File: config.mk
export PLATFORM = ihp-sg13g2
export DESIGN_NAME = program_sequencer_stack_flat
export DESIGN_NICKNAME = d
export VERILOG_FILES = /design/src/rtl/program_sequencer_stack_if.sv /design/src/rtl/program_sequencer_stack.sv /design/src/flat_wrapper.sv
export SDC_FILE = /design/constraint.sdc
export NUM_CORES = 1
export LEC_CHECK = 0
export ABC_AREA = 1
export BUFFER_PORTS_ARGS = -buffer_cell sg13g2_buf_2
export CAP_MARGIN = 20
export CORE_AREA = 18 18 81 84
export CTS_CLUSTER_DIAMETER = 150
export DETAILED_ROUTE_END_ITERATION = 12
export DIE_AREA = 0 0 99 102
export GPL_TIMING_DRIVEN = 0
export PLACE_DENSITY_LB_ADDON = 0.12
export SLEW_MARGIN = 20
export SYNTH_ARGS = -nofsm -noshare
export SYNTH_HDL_FRONTEND = slang
export SYNTH_SLANG_ARGS = --single-unit
export TNS_END_PERCENT = 30
File: constraint.sdc
create_clock -name clk -period 2.4 [get_ports clk]
set_input_delay 0.24 -clock clk [delete_from_list [all_inputs] [get_ports clk]]
set_output_delay 0.24 -clock clk [all_outputs]
set_load 0.01 [all_outputs]
File: src/rtl/program_sequencer_stack_if.sv
// Decoder <-> program sequencer bus: control strobes, jump operands, address and stack status.
// slave is the sequencer side; master is the decoder/observer side.
interface program_sequencer_stack_if #(
  parameter int unsigned PC_WIDTH     = 8,
  parameter int unsigned OFFSET_WIDTH = 4,
  parameter int unsigned STACK_DEPTH  = 4
);
  localparam int unsigned DW = $clog2(STACK_DEPTH + 1);

  logic                    jump;
  logic                    cond_jump;
  logic                    dont_jmp;
  logic                    call;
  logic                    ret;
  logic [PC_WIDTH-1:0]     jump_addr;
  logic [OFFSET_WIDTH-1:0] rel_offset;
  logic [PC_WIDTH-1:0]     pm_address;
  logic [PC_WIDTH-1:0]     pc;
  logic [DW-1:0]           stack_depth;
  logic                    stack_ovf;
  logic                    stack_unf;

  modport master (
    output jump, cond_jump, dont_jmp, call, ret, jump_addr, rel_offset,
    input  pm_address, pc, stack_depth, stack_ovf, stack_unf
  );

  modport slave (
    input  jump, cond_jump, dont_jmp, call, ret, jump_addr, rel_offset,
    output pm_address, pc, stack_depth, stack_ovf, stack_unf
  );
endinterface

File: src/rtl/program_sequencer_stack.sv
// Program sequencer: next-address generation with jump, conditional relative jump and an optional
// hardware return-address stack (enabled by defining CALL_STACK_EN).
module program_sequencer_stack #(
  parameter int unsigned PC_WIDTH     = 8,
  parameter int unsigned OFFSET_WIDTH = 4,
  parameter int unsigned STACK_DEPTH  = 4
) (
  input logic                           clk,
  input logic                           reset,
  program_sequencer_stack_if.slave      bus
);
  localparam int unsigned DW = $clog2(STACK_DEPTH + 1);

  logic [PC_WIDTH-1:0] pc_q;
  logic [PC_WIDTH-1:0] pm_d;
  logic [PC_WIDTH-1:0] pc_inc;
  logic [PC_WIDTH-1:0] rel_ext;

  assign pc_inc  = pc_q + PC_WIDTH'(1);
  assign rel_ext = {{(PC_WIDTH - OFFSET_WIDTH){bus.rel_offset[OFFSET_WIDTH-1]}}, bus.rel_offset};

`ifdef CALL_STACK_EN
  logic [PC_WIDTH-1:0] stack_q [STACK_DEPTH];
  logic [DW-1:0]       depth_q, depth_d;
  logic                ovf_q, ovf_d;
  logic                unf_q, unf_d;
  logic                push;
  logic [PC_WIDTH-1:0] top;

  always_comb begin
    top = '0;
    for (int i = 0; i < STACK_DEPTH; i++) begin
      if (DW'(i) == depth_q - DW'(1)) top = stack_q[i];
    end
  end
`endif

  always_comb begin
    pm_d = pc_inc;
`ifdef CALL_STACK_EN
    depth_d = depth_q;
    ovf_d   = ovf_q;
    unf_d   = unf_q;
    push    = 1'b0;
`endif
    if (reset) begin
      pm_d = '0;
`ifdef CALL_STACK_EN
      depth_d = '0;
      ovf_d   = 1'b0;
      unf_d   = 1'b0;
`endif
    end else if (bus.ret) begin
`ifdef CALL_STACK_EN
      // Underflowing return degrades to a plain increment.
      if (depth_q == '0) begin
        unf_d = 1'b1;
      end else begin
        pm_d    = top;
        depth_d = depth_q - DW'(1);
      end
`else
      pm_d = pc_inc;
`endif
    end else if (bus.call) begin
      pm_d = bus.jump_addr;
`ifdef CALL_STACK_EN
      if (depth_q == DW'(STACK_DEPTH)) begin
        ovf_d = 1'b1;
      end else begin
        push    = 1'b1;
        depth_d = depth_q + DW'(1);
      end
`endif
    end else if (bus.jump) begin
      pm_d = bus.jump_addr;
    end else if (bus.cond_jump && !bus.dont_jmp) begin
      pm_d = pc_q + rel_ext;
    end
  end

  always_ff @(posedge clk) begin
    if (reset) pc_q <= '0;
    else       pc_q <= pm_d;
  end

`ifdef CALL_STACK_EN
  always_ff @(posedge clk) begin
    if (reset) begin
      depth_q <= '0;
      ovf_q   <= 1'b0;
      unf_q   <= 1'b0;
    end else begin
      depth_q <= depth_d;
      ovf_q   <= ovf_d;
      unf_q   <= unf_d;
    end
  end

  // Stack contents are don't-care after reset; only depth qualifies them.
  always_ff @(posedge clk) begin
    for (int i = 0; i < STACK_DEPTH; i++) begin
      if (push && DW'(i) == depth_q) stack_q[i] <= pc_inc;
    end
  end

  assign bus.stack_depth = depth_q;
  assign bus.stack_ovf   = ovf_q;
  assign bus.stack_unf   = unf_q;
`else
  assign bus.stack_depth = '0;
  assign bus.stack_ovf   = 1'b0;
  assign bus.stack_unf   = 1'b0;
`endif

  assign bus.pm_address = pm_d;
  assign bus.pc         = pc_q;
endmodule

File: src/flat_wrapper.sv
// flat-port wrapper written by rule: the top's interface ports become plain ports
module program_sequencer_stack_flat 
#(
  parameter int unsigned PC_WIDTH     = 8,
  parameter int unsigned OFFSET_WIDTH = 4,
  parameter int unsigned STACK_DEPTH  = 4
)
  (clk, reset, bus_jump, bus_cond_jump, bus_dont_jmp, bus_call, bus_ret, bus_jump_addr, bus_rel_offset, bus_pm_address, bus_pc, bus_stack_depth, bus_stack_ovf, bus_stack_unf);
  program_sequencer_stack_if #(.PC_WIDTH(PC_WIDTH), .OFFSET_WIDTH(OFFSET_WIDTH), .STACK_DEPTH(STACK_DEPTH)) bus_i ();
  input logic clk;
  input logic reset;
  input wire logic [$bits(bus_i.jump)-1:0] bus_jump;
  input wire logic [$bits(bus_i.cond_jump)-1:0] bus_cond_jump;
  input wire logic [$bits(bus_i.dont_jmp)-1:0] bus_dont_jmp;
  input wire logic [$bits(bus_i.call)-1:0] bus_call;
  input wire logic [$bits(bus_i.ret)-1:0] bus_ret;
  input wire logic [$bits(bus_i.jump_addr)-1:0] bus_jump_addr;
  input wire logic [$bits(bus_i.rel_offset)-1:0] bus_rel_offset;
  output wire logic [$bits(bus_i.pm_address)-1:0] bus_pm_address;
  output wire logic [$bits(bus_i.pc)-1:0] bus_pc;
  output wire logic [$bits(bus_i.stack_depth)-1:0] bus_stack_depth;
  output wire logic [$bits(bus_i.stack_ovf)-1:0] bus_stack_ovf;
  output wire logic [$bits(bus_i.stack_unf)-1:0] bus_stack_unf;
  assign bus_i.jump = bus_jump;
  assign bus_i.cond_jump = bus_cond_jump;
  assign bus_i.dont_jmp = bus_dont_jmp;
  assign bus_i.call = bus_call;
  assign bus_i.ret = bus_ret;
  assign bus_i.jump_addr = bus_jump_addr;
  assign bus_i.rel_offset = bus_rel_offset;
  assign bus_pm_address = bus_i.pm_address;
  assign bus_pc = bus_i.pc;
  assign bus_stack_depth = bus_i.stack_depth;
  assign bus_stack_ovf = bus_i.stack_ovf;
  assign bus_stack_unf = bus_i.stack_unf;
  program_sequencer_stack #(.PC_WIDTH(PC_WIDTH), .OFFSET_WIDTH(OFFSET_WIDTH), .STACK_DEPTH(STACK_DEPTH)) u_core (.clk(clk), .reset(reset), .bus(bus_i));
endmodule
File: ihp-sg13g2_excerpts/config.mk
# Some lines of ihp-sg13g2/config.mk
# The design's config.mk overrides what is set with ?=.
export DONT_USE_CELLS += \
sg13g2_lgcp_1 \
sg13g2_sighold \
sg13g2_slgcp_1 \
sg13g2_dfrbp_2
export IO_PLACER_V ?= Metal2
export IO_PLACER_H ?= Metal3
export MIN_ROUTING_LAYER    ?= Metal2
export MAX_ROUTING_LAYER    ?= Metal5
File: ihp-sg13g2_excerpts/tech.lef
# Some lines of ihp-sg13g2/lef/sg13g2_tech.lef
LAYER Metal2
  TYPE ROUTING ;
  DIRECTION VERTICAL ;
  PITCH 0.48 ;
  WIDTH 0.20 ;
END Metal2
LAYER Metal3
  TYPE ROUTING ;
  DIRECTION HORIZONTAL ;
  PITCH 0.42 ;
  WIDTH 0.20 ;
END Metal3
LAYER Metal4
  TYPE ROUTING ;
  DIRECTION VERTICAL ;
  PITCH 0.48 ;
  WIDTH 0.20 ;
END Metal4
LAYER Metal5
  TYPE ROUTING ;
  DIRECTION HORIZONTAL ;
  PITCH 0.42 ;
  WIDTH 0.20 ;
END Metal5
# Some lines of ihp-sg13g2/lef/sg13g2_stdcell.lef
SITE CoreSite
  CLASS CORE ;
  SIZE 0.48 BY 3.78 ;
END CoreSite
File: ihp-sg13g2_excerpts/setRC.tcl
# Some lines of ihp-sg13g2/setRC.tcl
# Resistance in kohm and capacitance in pF, per um of wire. Final timing uses extracted values instead.
set_layer_rc -layer Metal2 -resistance 2.53519E-03 -capacitance 1.69121E-04
set_layer_rc -layer Metal3 -resistance 1.54329E-03 -capacitance 1.82832E-04
set_layer_rc -layer Metal4 -resistance 6.31424E-04 -capacitance 1.66454E-04
set_layer_rc -layer Metal5 -resistance 6.84051E-04 -capacitance 8.57431E-05
set_wire_rc -signal -resistance 2.07259E-03 -capacitance 1.73072E-04
set_wire_rc -clock -resistance 2.48603E-03 -capacitance 1.44812E-04
File: ihp-sg13g2_excerpts/cells.lib
/* An excerpt, not the whole library; the values are those that the flow read. Cells: for some kinds
   of gate, the type with the most total area after synthesis of the first run. Some cells of the
   worst setup path after layout of the first run are included. Some of that path's arcs have their
   delay table, with only the index points near the path's slews and loads. Other cells, attributes
   and tables are omitted. */
/* ihp-sg13g2/lib/sg13g2_stdcell_typ_1p20V_25C.lib */
library (sg13g2_stdcell_typ_1p20V_25C) {
  delay_model : table_lookup;
  capacitive_load_unit (1,pf);
  leakage_power_unit : "1pW";
  time_unit : "1ns";
  voltage_unit : "1V";
  nom_temperature : 25;
  nom_voltage : 1.2;
  operating_conditions (sg13g2_stdcell_typ_1p20V_25C) {
    process : 1;
    temperature : 25;
    voltage : 1.2;
  }
  lu_table_template (TIMING_DELAY_7x7ds1) {
    variable_1 : input_net_transition;
    variable_2 : total_output_net_capacitance;
  }
  cell (sg13g2_a21oi_1) {
    area : 9.072;
    cell_leakage_power : 114.477;
    pin (Y) {
      direction : "output";
      function : "!((A1*A2)+B1)";
      timing () {
        related_pin : "A1";
        timing_sense : negative_unate;
        timing_type : combinational;
        cell_fall (TIMING_DELAY_7x7ds1) {
          index_1 ("0.0186, 0.0966");
          index_2 ("0.001, 0.0234, 0.039");
          values ( \
            "0.0394872, 0.134277, 0.198303", \
            "0.0686326, 0.176287, 0.240891" \
          );
        }
      }
    }
    pin (A1) {
      direction : "input";
      capacitance : 0.00301392;
      rise_capacitance : 0.00298592;
      fall_capacitance : 0.00304192;
    }
    pin (A2) {
      direction : "input";
      capacitance : 0.00304949;
      rise_capacitance : 0.00309582;
      fall_capacitance : 0.00300316;
    }
    pin (B1) {
      direction : "input";
      capacitance : 0.00287829;
      rise_capacitance : 0.0029488;
      fall_capacitance : 0.00280779;
    }
  }
  cell (sg13g2_buf_2) {
    area : 9.072;
    pin (X) {
      direction : "output";
      function : "A";
      timing () {
        related_pin : "A";
        timing_sense : positive_unate;
        timing_type : combinational;
        cell_rise (TIMING_DELAY_7x7ds1) {
          index_1 ("0.0186, 0.0966");
          index_2 ("0.001, 0.0468, 0.078");
          values ( \
            "0.0560683, 0.126202, 0.169967", \
            "0.0935084, 0.164723, 0.20844" \
          );
        }
      }
    }
    pin (A) {
      direction : "input";
      capacitance : 0.00261926;
      rise_capacitance : 0.002663;
      fall_capacitance : 0.00257552;
    }
  }
  cell (sg13g2_dfrbpq_1) {
    area : 48.9888;
    cell_leakage_power : 510.516;
    pin (Q) {
      direction : "output";
      function : "IQ";
      timing () {
        related_pin : "CLK";
        timing_sense : non_unate;
        timing_type : rising_edge;
        cell_rise (TIMING_DELAY_7x7ds1) {
          index_1 ("0.0186, 0.0966, 0.174");
          index_2 ("0.0234, 0.039");
          values ( \
            "0.221556, 0.264872", \
            "0.259702, 0.303134", \
            "0.28525, 0.328671" \
          );
        }
      }
    }
    pin (CLK) {
      direction : "input";
      capacitance : 0.00276968;
      rise_capacitance : 0.00296935;
      fall_capacitance : 0.00253673;
    }
    pin (D) {
      direction : "input";
      capacitance : 0.00141962;
      rise_capacitance : 0.00140953;
      fall_capacitance : 0.00142972;
    }
    pin (RESET_B) {
      direction : "input";
      capacitance : 0.00508666;
      rise_capacitance : 0.00509659;
      fall_capacitance : 0.00507838;
    }
    ff (IQ,IQN) {
      clear : "RESET_B'";
      clocked_on : "CLK";
      next_state : "D";
    }
  }
  cell (sg13g2_inv_1) {
    area : 5.4432;
    cell_leakage_power : 63.0032;
    pin (Y) {
      direction : "output";
      function : "!(A)";
    }
    pin (A) {
      direction : "input";
      capacitance : 0.00286745;
      rise_capacitance : 0.0029192;
      fall_capacitance : 0.00281571;
    }
  }
  cell (sg13g2_nand2_1) {
    area : 7.2576;
    cell_leakage_power : 81.2456;
    pin (Y) {
      direction : "output";
      function : "!(A*B)";
      timing () {
        related_pin : "A";
        timing_sense : negative_unate;
        timing_type : combinational;
        cell_rise (TIMING_DELAY_7x7ds1) {
          index_1 ("0.0186, 0.0966, 0.174");
          index_2 ("0.001, 0.0234");
          values ( \
            "0.022718, 0.0868603", \
            "0.0437056, 0.129513", \
            "0.0541793, 0.163308" \
          );
        }
      }
    }
    pin (A) {
      direction : "input";
      capacitance : 0.00288593;
      rise_capacitance : 0.00292764;
      fall_capacitance : 0.00284422;
    }
    pin (B) {
      direction : "input";
      capacitance : 0.00297812;
      rise_capacitance : 0.00309603;
      fall_capacitance : 0.0028602;
    }
  }
  cell (sg13g2_nand3_1) {
    area : 9.072;
    pin (Y) {
      direction : "output";
      function : "!(A*B*C)";
      timing () {
        related_pin : "A";
        timing_sense : negative_unate;
        timing_type : combinational;
        cell_fall (TIMING_DELAY_7x7ds1) {
          index_1 ("0.0186, 0.0966");
          index_2 ("0.001, 0.0234");
          values ( \
            "0.0439296, 0.180243", \
            "0.0694206, 0.217081" \
          );
        }
      }
    }
    pin (A) {
      direction : "input";
      capacitance : 0.00287977;
      rise_capacitance : 0.00291574;
      fall_capacitance : 0.0028438;
    }
    pin (B) {
      direction : "input";
      capacitance : 0.00300949;
      rise_capacitance : 0.00311491;
      fall_capacitance : 0.00290407;
    }
    pin (C) {
      direction : "input";
      capacitance : 0.00297917;
      rise_capacitance : 0.00310025;
      fall_capacitance : 0.00285809;
    }
  }
  cell (sg13g2_o21ai_1) {
    area : 9.072;
    cell_leakage_power : 126.64;
    pin (Y) {
      direction : "output";
      function : "!((A1+A2)*B1)";
      timing () {
        related_pin : "A1";
        timing_sense : negative_unate;
        timing_type : combinational;
        cell_rise (TIMING_DELAY_7x7ds1) {
          index_1 ("0.0186, 0.0966");
          index_2 ("0.001, 0.0234");
          values ( \
            "0.0668415, 0.223627", \
            "0.0953483, 0.256032" \
          );
        }
      }
    }
    pin (A1) {
      direction : "input";
      capacitance : 0.00337155;
      rise_capacitance : 0.00346418;
      fall_capacitance : 0.00327892;
    }
    pin (A2) {
      direction : "input";
      capacitance : 0.0033406;
      rise_capacitance : 0.00352754;
      fall_capacitance : 0.00315366;
    }
    pin (B1) {
      direction : "input";
      capacitance : 0.00320963;
      rise_capacitance : 0.00329962;
      fall_capacitance : 0.00311964;
    }
  }
}
; ---- Use of the excerpt's cells after synthesis of the first run
[synth_cells_by_type]
columns = cell, count, total_area_um2
row1 = dfrbpq_1, 8, 391.9
row2 = a21oi_1, 17, 154.2
row3 = nand2_1, 20, 145.2
row4 = inv_1, 16, 87.1
row5 = o21ai_1, 9, 81.6
row6 = nand3_1, 8, 72.6
row7 = buf_2, 1, 9.1
row8 = other types (20), 62, 644.1
row9 = all cells, 141, 1585.7

; ---- Worst setup path after layout of the first run, arc by arc
; With extracted wires. A load is pins plus wire; the timer also models wire resistance, so a delay can differ from the table's value at that load.
[layout_path_start]
path_type = reg2out
launch_clock_arrival_ns = 0.1493
[layout_path_arcs]
columns = cell, pins, edges, input_wire_delay_ns, input_transition_ns, output_load_pF, arc_delay_ns, out_arrival_ns
row1 = dfrbpq_1, CLK->Q, rise->rise, 0.0000, 0.0476, 0.0370, 0.2734, 0.4227
row2 = nand2_2, A->Y, rise->fall, 0.0004, 0.1553, 0.0123, 0.0919, 0.5150
row3 = o21ai_1, A1->Y, fall->rise, 0.0001, 0.0680, 0.0146, 0.1818, 0.6970
row4 = nand2_1, A->Y, rise->fall, 0.0002, 0.1745, 0.0065, 0.0992, 0.7964
row5 = nand2_2, A->Y, fall->rise, 0.0001, 0.0728, 0.0126, 0.0543, 0.8508
row6 = nand3_1, A->Y, rise->fall, 0.0002, 0.0477, 0.0193, 0.1678, 1.0188
row7 = nand2_2, A->Y, fall->rise, 0.0003, 0.1843, 0.0179, 0.0920, 1.1111
row8 = a21oi_1, A1->Y, rise->fall, 0.0001, 0.0731, 0.0067, 0.0863, 1.1976
row9 = nand2_1, A->Y, fall->rise, 0.0000, 0.0648, 0.0040, 0.0452, 1.2429
row10 = nand3b_1, B->Y, rise->fall, 0.0000, 0.0381, 0.0093, 0.1138, 1.3567
row11 = a21oi_1, A1->Y, fall->rise, 0.0001, 0.1095, 0.0057, 0.1047, 1.4615
row12 = buf_2, A->X, rise->rise, 0.0001, 0.0794, 0.0136, 0.1046, 1.5662
[layout_capture]
t_arrival_ns = 1.5664
required_ns = 2.1600
setup_slack_ns = 0.5936

==> impl_metrics.tcl, run 1 <==
set metrics [dict create \
    clk_latency_ns 0.15 \
    antenna_found_initial 0 \
    worstSetupStartpointType "flip-flop" \
    synth_commonest_cells "nand2_1, a21oi_1, inv_1" \
    yosysWarnings 1 \
    setup_violations 0 \
    cts_htree_levels 1 \
    tritoncts "done" \
    critPathMaxFanout 8 \
    relSlewSlack 0.914 \
    startpoint "u_core.bus.pc[0]" \
    grt_pass1_wl_um 6100 \
    slew_violations 0 \
    crit_type "flip-flop to output port" \
    cp.arrival_ns 1.57 \
    wire_per_inst_um 19.9 \
    reg2regPathDepth 11 \
    routed_wl_um 3770 \
    r2r-start "u_core.bus.pc[0]" \
    r2r_slack_ns 0.98 \
    synthDistinctLibCells 27 \
    timing.final.ws_setup_ns 0.594 \
    syn_inst 141 \
    hold_depth 3 \
    vias_per_cell 5.08 \
    rsz0062_at_grt "false" \
    crit_cells 11 \
    synth_top_area_share 0.247 \
    dp_hpwl_um 3300 \
    holdBufCountCts 0 \
    cp-end-kind "output port" \
    ant_nets 0 \
    yosysMostFrequentCell "nand2_1" \
    layout.nets 211 \
    synth_area_sq_um 1590 \
    hp-start "reset" \
    firstDrtPassIters 4 \
    io_pins 40 \
    num_vias 966 \
    taps 0 \
    dieArea_sq_um 10100 \
    r2r_end "u_core.bus.pc[5]" \
    powerDensity_nw_per_um2 177 \
    core_region_area_sq_um 4010 \
    synth_seq_cells 8 \
    ys.flop_type "dfrbpq_1" \
    ys_seq_area_frac 0.247 \
    crit_end "bus_pm_address[6]" \
    cpLargestDelayFamily "simple AND/OR/NAND/NOR gates" \
    pre_cts_slack_ns 0.717 \
    hold_path_class "input pin to flip-flop" \
    initial_utilization 0.395 \
    grt_pass1_vias 1007 \
    yosys.area.top_type "dfrbpq_1" \
    clk_path_buf_depth 2 \
    root_buffer "buf_2" \
    clock_sinks 8 \
    dieHeight_um 102 \
    worst_clock_skew_ns 0.000483 \
    timing.critical_path.mode_cell "nand2_2" \
    syn_to_final_growth_pct 26.4 \
    drv_fanout 0 \
    cpPeakStageDelay_ns 0.27 \
    antenna_cells 0 \
    p_leak_nw 130 \
    cpMaxStageDelayCell "dfrbpq_1" \
    worst_pin_slew_ns 0.215 \
    drc 0 \
    gp_congestion 0.510 \
    peakVddDrop_mv 1.41 \
    synthTopCellsByArea "dfrbpq_1, a21oi_1, nand2_1, inv_1, o21ai_1" \
    totalNegativeSetupSlack_ns 0 \
    clk_pin_slew_ns 0.05 \
    cts_resized 0 \
    finalCritPeriodShare 0.753 \
    cp.required_ns 2.16 \
    drt_iter0_drc 72 \
    drive_above_1_share 0.258 \
    maxCapViolations 0 \
    grt_max_degree 9 \
    critPathBufInv 1 \
    post-route-min-period_ns 1.81 \
    cp_cell_sequence "nand2_2 -> o21ai_1 -> nand2_1 -> nand2_2 -> nand3_1 -> nand2_2 -> a21oi_1 -> nand2_1 -> nand3b_1 -> a21oi_1 -> buf_2" \
    multi_input_area_sq_um 1030 \
    overflow 0 \
    io_buffer_count 32 \
    fmax_mhz 554 \
    postCtsSetupRepairBufs 0 \
    grtUsageTotal 0.0544 \
    status "finished, final reports clean" \
    largest_reg_flops 8 \
    die_w_um 99 \
    avgSynthCellArea_sq_um 11.2 \
    hold_violations 0 \
    seq_area_sq_um 392 \
    rows 17 \
    fill_cells 271 \
    cts_made_buffers 3 \
]
-- how the worst min path moves through the flow --
stage / endpoint / slack (ns)
floorplan: u_core.bus.pc[7] / 0.36
global placement: u_core.bus.pc[0] / 0.40
detailed placement: u_core.bus.pc[0] / 0.42
CTS: u_core.bus.pc[7] / 0.28
global route: u_core.bus.pc[7] / 0.28
finish: u_core.bus.pc[7] / 0.29
-- logic make-up (layout without fill, tap and decap cells) --
kind of cell           Yosys count  count (layout)  share of synthesized area
AND/OR/NAND/NOR                 64              64                      0.358
AO/OA/AOI/OAI                   35              35                      0.224
buffers and inverters           25              63                     0.0973
flip-flops                       8               8                      0.247
XOR/XNOR                         7               7                     0.0641
other                            2              13                    0.00915
-- report_power, final --
group          internal (mW)  switching (mW)  total (mW)
combinational         0.0465          0.0567       0.103
sequential             0.191         0.00799       0.199
clock                 0.0247          0.0281      0.0529
total                  0.262          0.0928       0.355
-- worst register-to-register path, stage by stage, from the launching register on --
cell and delay, ns:
dfrbpq_1 0.27, nand2_2 0.09, o21ai_1 0.18, nand2_1 0.10, nand2_2 0.05, nand3_1 0.17, nand2_2 0.09, xnor2_1 0.10
nand2_1 0.07, nand2b_2 0.04, nand2_2 0.05, a21oi_1 0.07
-- layout by cell type (no fill, tap or decap) --
master and n:
buf_2 36, nand2_1 20, a21oi_1 17, inv_1 16, buf_1 10, o21ai_1 9, nor2_1 8, nand3_1 8
dfrbpq_1 8, tiehi 8, nand2_2 7, tielo 5, xnor2_1 4, nor2b_1 4, a221oi_1 4, a21o_1 4
xor2_1 3, nor2_2 3, nand3b_1 3, nand2b_1 3, nor3_1 3, and2_1 2, nor2b_2 1, inv_2 1
nand2b_2 1, or2_1 1, a22oi_1 1
-- stage by stage --
stage	power (mW)	std cells	util	area (sq um)	hold slack, ns
finish	0.355	190	0.500	2000	0.289
CTS	0.360	190	0.500	2000	0.277
global route	0.379	190	0.500	2000	0.283
detailed placement	0.305	187	0.493	1980	0.417
global placement	0.300	184	0.488	1960	0.402
floorplan	0.267	152	-	1670	0.360
-- routing by layer --
metal	global-route usage	share of wire	vias to the layer above	routed length (um)
Metal1	-	-	552	-
Metal2	0.149	0.57	393	2160
Metal5	0	0	-	0
Metal3	0.0766	0.40	21	1490
Metal4	0	0.031	0	118
-- cell type report --
cell class | instances | share of cell area
timing repair buffer | 35 | 0.156
clock buffer | 3 | 0.0136
sequential | 8 | 0.195
inverter | 17 | 0.0471
tie | 13 | 0.0471
buffer | 8 | 0.0299
multi-input combinational | 106 | 0.511
(Power assumes the default switching activity.)
==> run 2: changes to the inputs <==
Clock period 2.4 ns to 1.6 ns, I/O delays scaled along.
==> run 2 against run 1 <==
  * Highest routed layer unchanged
  * Total power is 55% higher
  * Non-clock buffer count is 17 higher
  * Clock power is 53% higher
  * First-iteration DRC count is 9.7% lower
  * Flip-flop and latch count stayed put
  * Via count is 4.2% higher
  * Sequential power is 50% higher
  * Combinational power is 67% higher
  * Cell count is 8.9% higher
  * Die area stayed put
  * Setup slack worse by 0.54 ns
  * Register-to-register slack worse by 0.71 ns
==> impl_metrics.tcl, run 2 (same netlist as run 1, synthesis figures left out) <==
set metrics [dict create \
    totalNegativeSetupSlack_ns 0 \
    timing.final.ws_setup_ns 0.0504 \
    setup_violations 0 \
    cts_made_buffers 3 \
    final_area_sq_um 2160 \
    clk_latency_ns 0.15 \
    drt_iter0_drc 65 \
    finalCritPeriodShare 0.969 \
    drive_above_1_share 0.285 \
    cpMaxStageDelayCell "a221oi_1" \
    layout.nets 228 \
    taps 0 \
    antenna_cells 0 \
    hold_violations 0 \
    final_cell_count_no_fill 207 \
    cp.arrival_ns 1.39 \
    num_vias 1007 \
    place_area_sq_um 1980 \
    dieHeight_um 102 \
    seq_area_sq_um 396 \
    total_power_mw 0.552 \
    status "finished, final reports clean" \
    utilization 0.539 \
    syn_to_final_growth_pct 36.4 \
    hold-worst-slack_ns 0.207 \
    worst_pin_slew_ns 0.209 \
    rows 17 \
    fmax_mhz 645 \
    r2r_slack_ns 0.27 \
    hold_path_class "input pin to flip-flop" \
    crit_type "flip-flop to output port" \
    routed_wl_um 4010 \
    worstSetupStartpointType "flip-flop" \
    largest_reg_flops 8 \
    rsz0062_at_grt "true" \
    cts_htree_levels 1 \
    p_leak_nw 121 \
    worst_clock_skew_ns 0.000270 \
    clock_sinks 8 \
    final_common_cell "buf_2" \
    cpPeakStageDelay_ns 0.22 \
    powerDensity_nw_per_um2 255 \
    pre_cts_slack_ns 0.0312 \
    dp_hpwl_um 3300 \
    core_region_area_sq_um 4010 \
    drc 0 \
    root_buffer "buf_2" \
    grt_pass1_vias 1039 \
    cp.required_ns 1.44 \
    wire_per_inst_um 19.3 \
    critPathMaxFanout 4 \
    peakVddDrop_mv 2.07 \
    fill_cells 266 \
    antenna_found_initial 0 \
    drv_fanout 0 \
    cp-end-kind "output port" \
    slew_violations 0 \
    gp_congestion 0.510 \
    clk_path_buf_depth 2 \
    dieArea_sq_um 10100 \
    clk_pin_slew_ns 0.05 \
    initial_utilization 0.395 \
    ant_nets 0 \
    overflow 0 \
    post-route-min-period_ns 1.55 \
    dp.cells 187 \
    cp_cell_sequence "buf_1 -> nand2_2 -> nor2b_2 -> inv_2 -> nor2_2 -> nand2_2 -> nor2_2 -> xnor2_1 -> a221oi_1 -> a21oi_2 -> buf_2" \
    tritoncts "done" \
    grtUsageTotal 0.0560 \
    layout_common_cells "buf_2, buf_1, nand2_1, inv_1, a21oi_1" \
    firstDrtPassIters 4 \
    vias_per_cell 4.86 \
    grt_pass1_wl_um 6290 \
    relSlewSlack 0.917 \
    multi_input_area_sq_um 1050 \
    io_buffer_count 32 \
    die_w_um 99 \
    holdBufCountCts 0 \
    maxCapViolations 0 \
    io_pins 40 \
    grt_max_degree 9 \
]
==> run 2: layer usage <==
layer | GRT usage | vias to the layer above | wire (um)
Metal5 | 0 | - | 0
Metal4 | 0 | 0 | 77
Metal3 | 0.0769 | 12 | 1520
Metal2 | 0.155 | 409 | 2410
Metal1 | - | 586 | -
==> run 2: cell type report <==
cell class                 count  area share
buffer                         8      0.0277
clock buffer                   3      0.0126
inverter                      17      0.0445
multi-input combinational    106       0.487
sequential                     8       0.183
tie                           13      0.0436
timing repair buffer          52       0.202
==> run 2: timing repair <==
action	CTS	global route
pin swaps	1	9
resized for setup	2	8
gates cloned	0	0
endpoints found under the setup margin	3	5
setup buffers	8	9
==> run 2: final timing paths <==
check              startpoint           endpoint  cells past startpoint
min reg2reg  u_core.bus.pc[0]   u_core.bus.pc[0]                      2
min                     reset   u_core.bus.pc[7]                      3
max reg2reg  u_core.bus.pc[0]   u_core.bus.pc[6]                     11
max          u_core.bus.pc[0]  bus_pm_address[6]                     11
==> run 2: report_power, final <==
part	internal, mW	switching [mW]
Sequential	0.287	0.0110
Clock	0.0371	0.0440
Combinational	0.0788	0.0934
==> run 2: worst max-delay path, delay by kind of cell (launching register included) <==
family                 cells  cell delay [ns]
AND/OR/NAND/NOR            5             0.39
AO/OA/AOI/OAI              2             0.32
buffers and inverters      3             0.22
XOR/XNOR                   1             0.10
flip-flops                 1             0.21
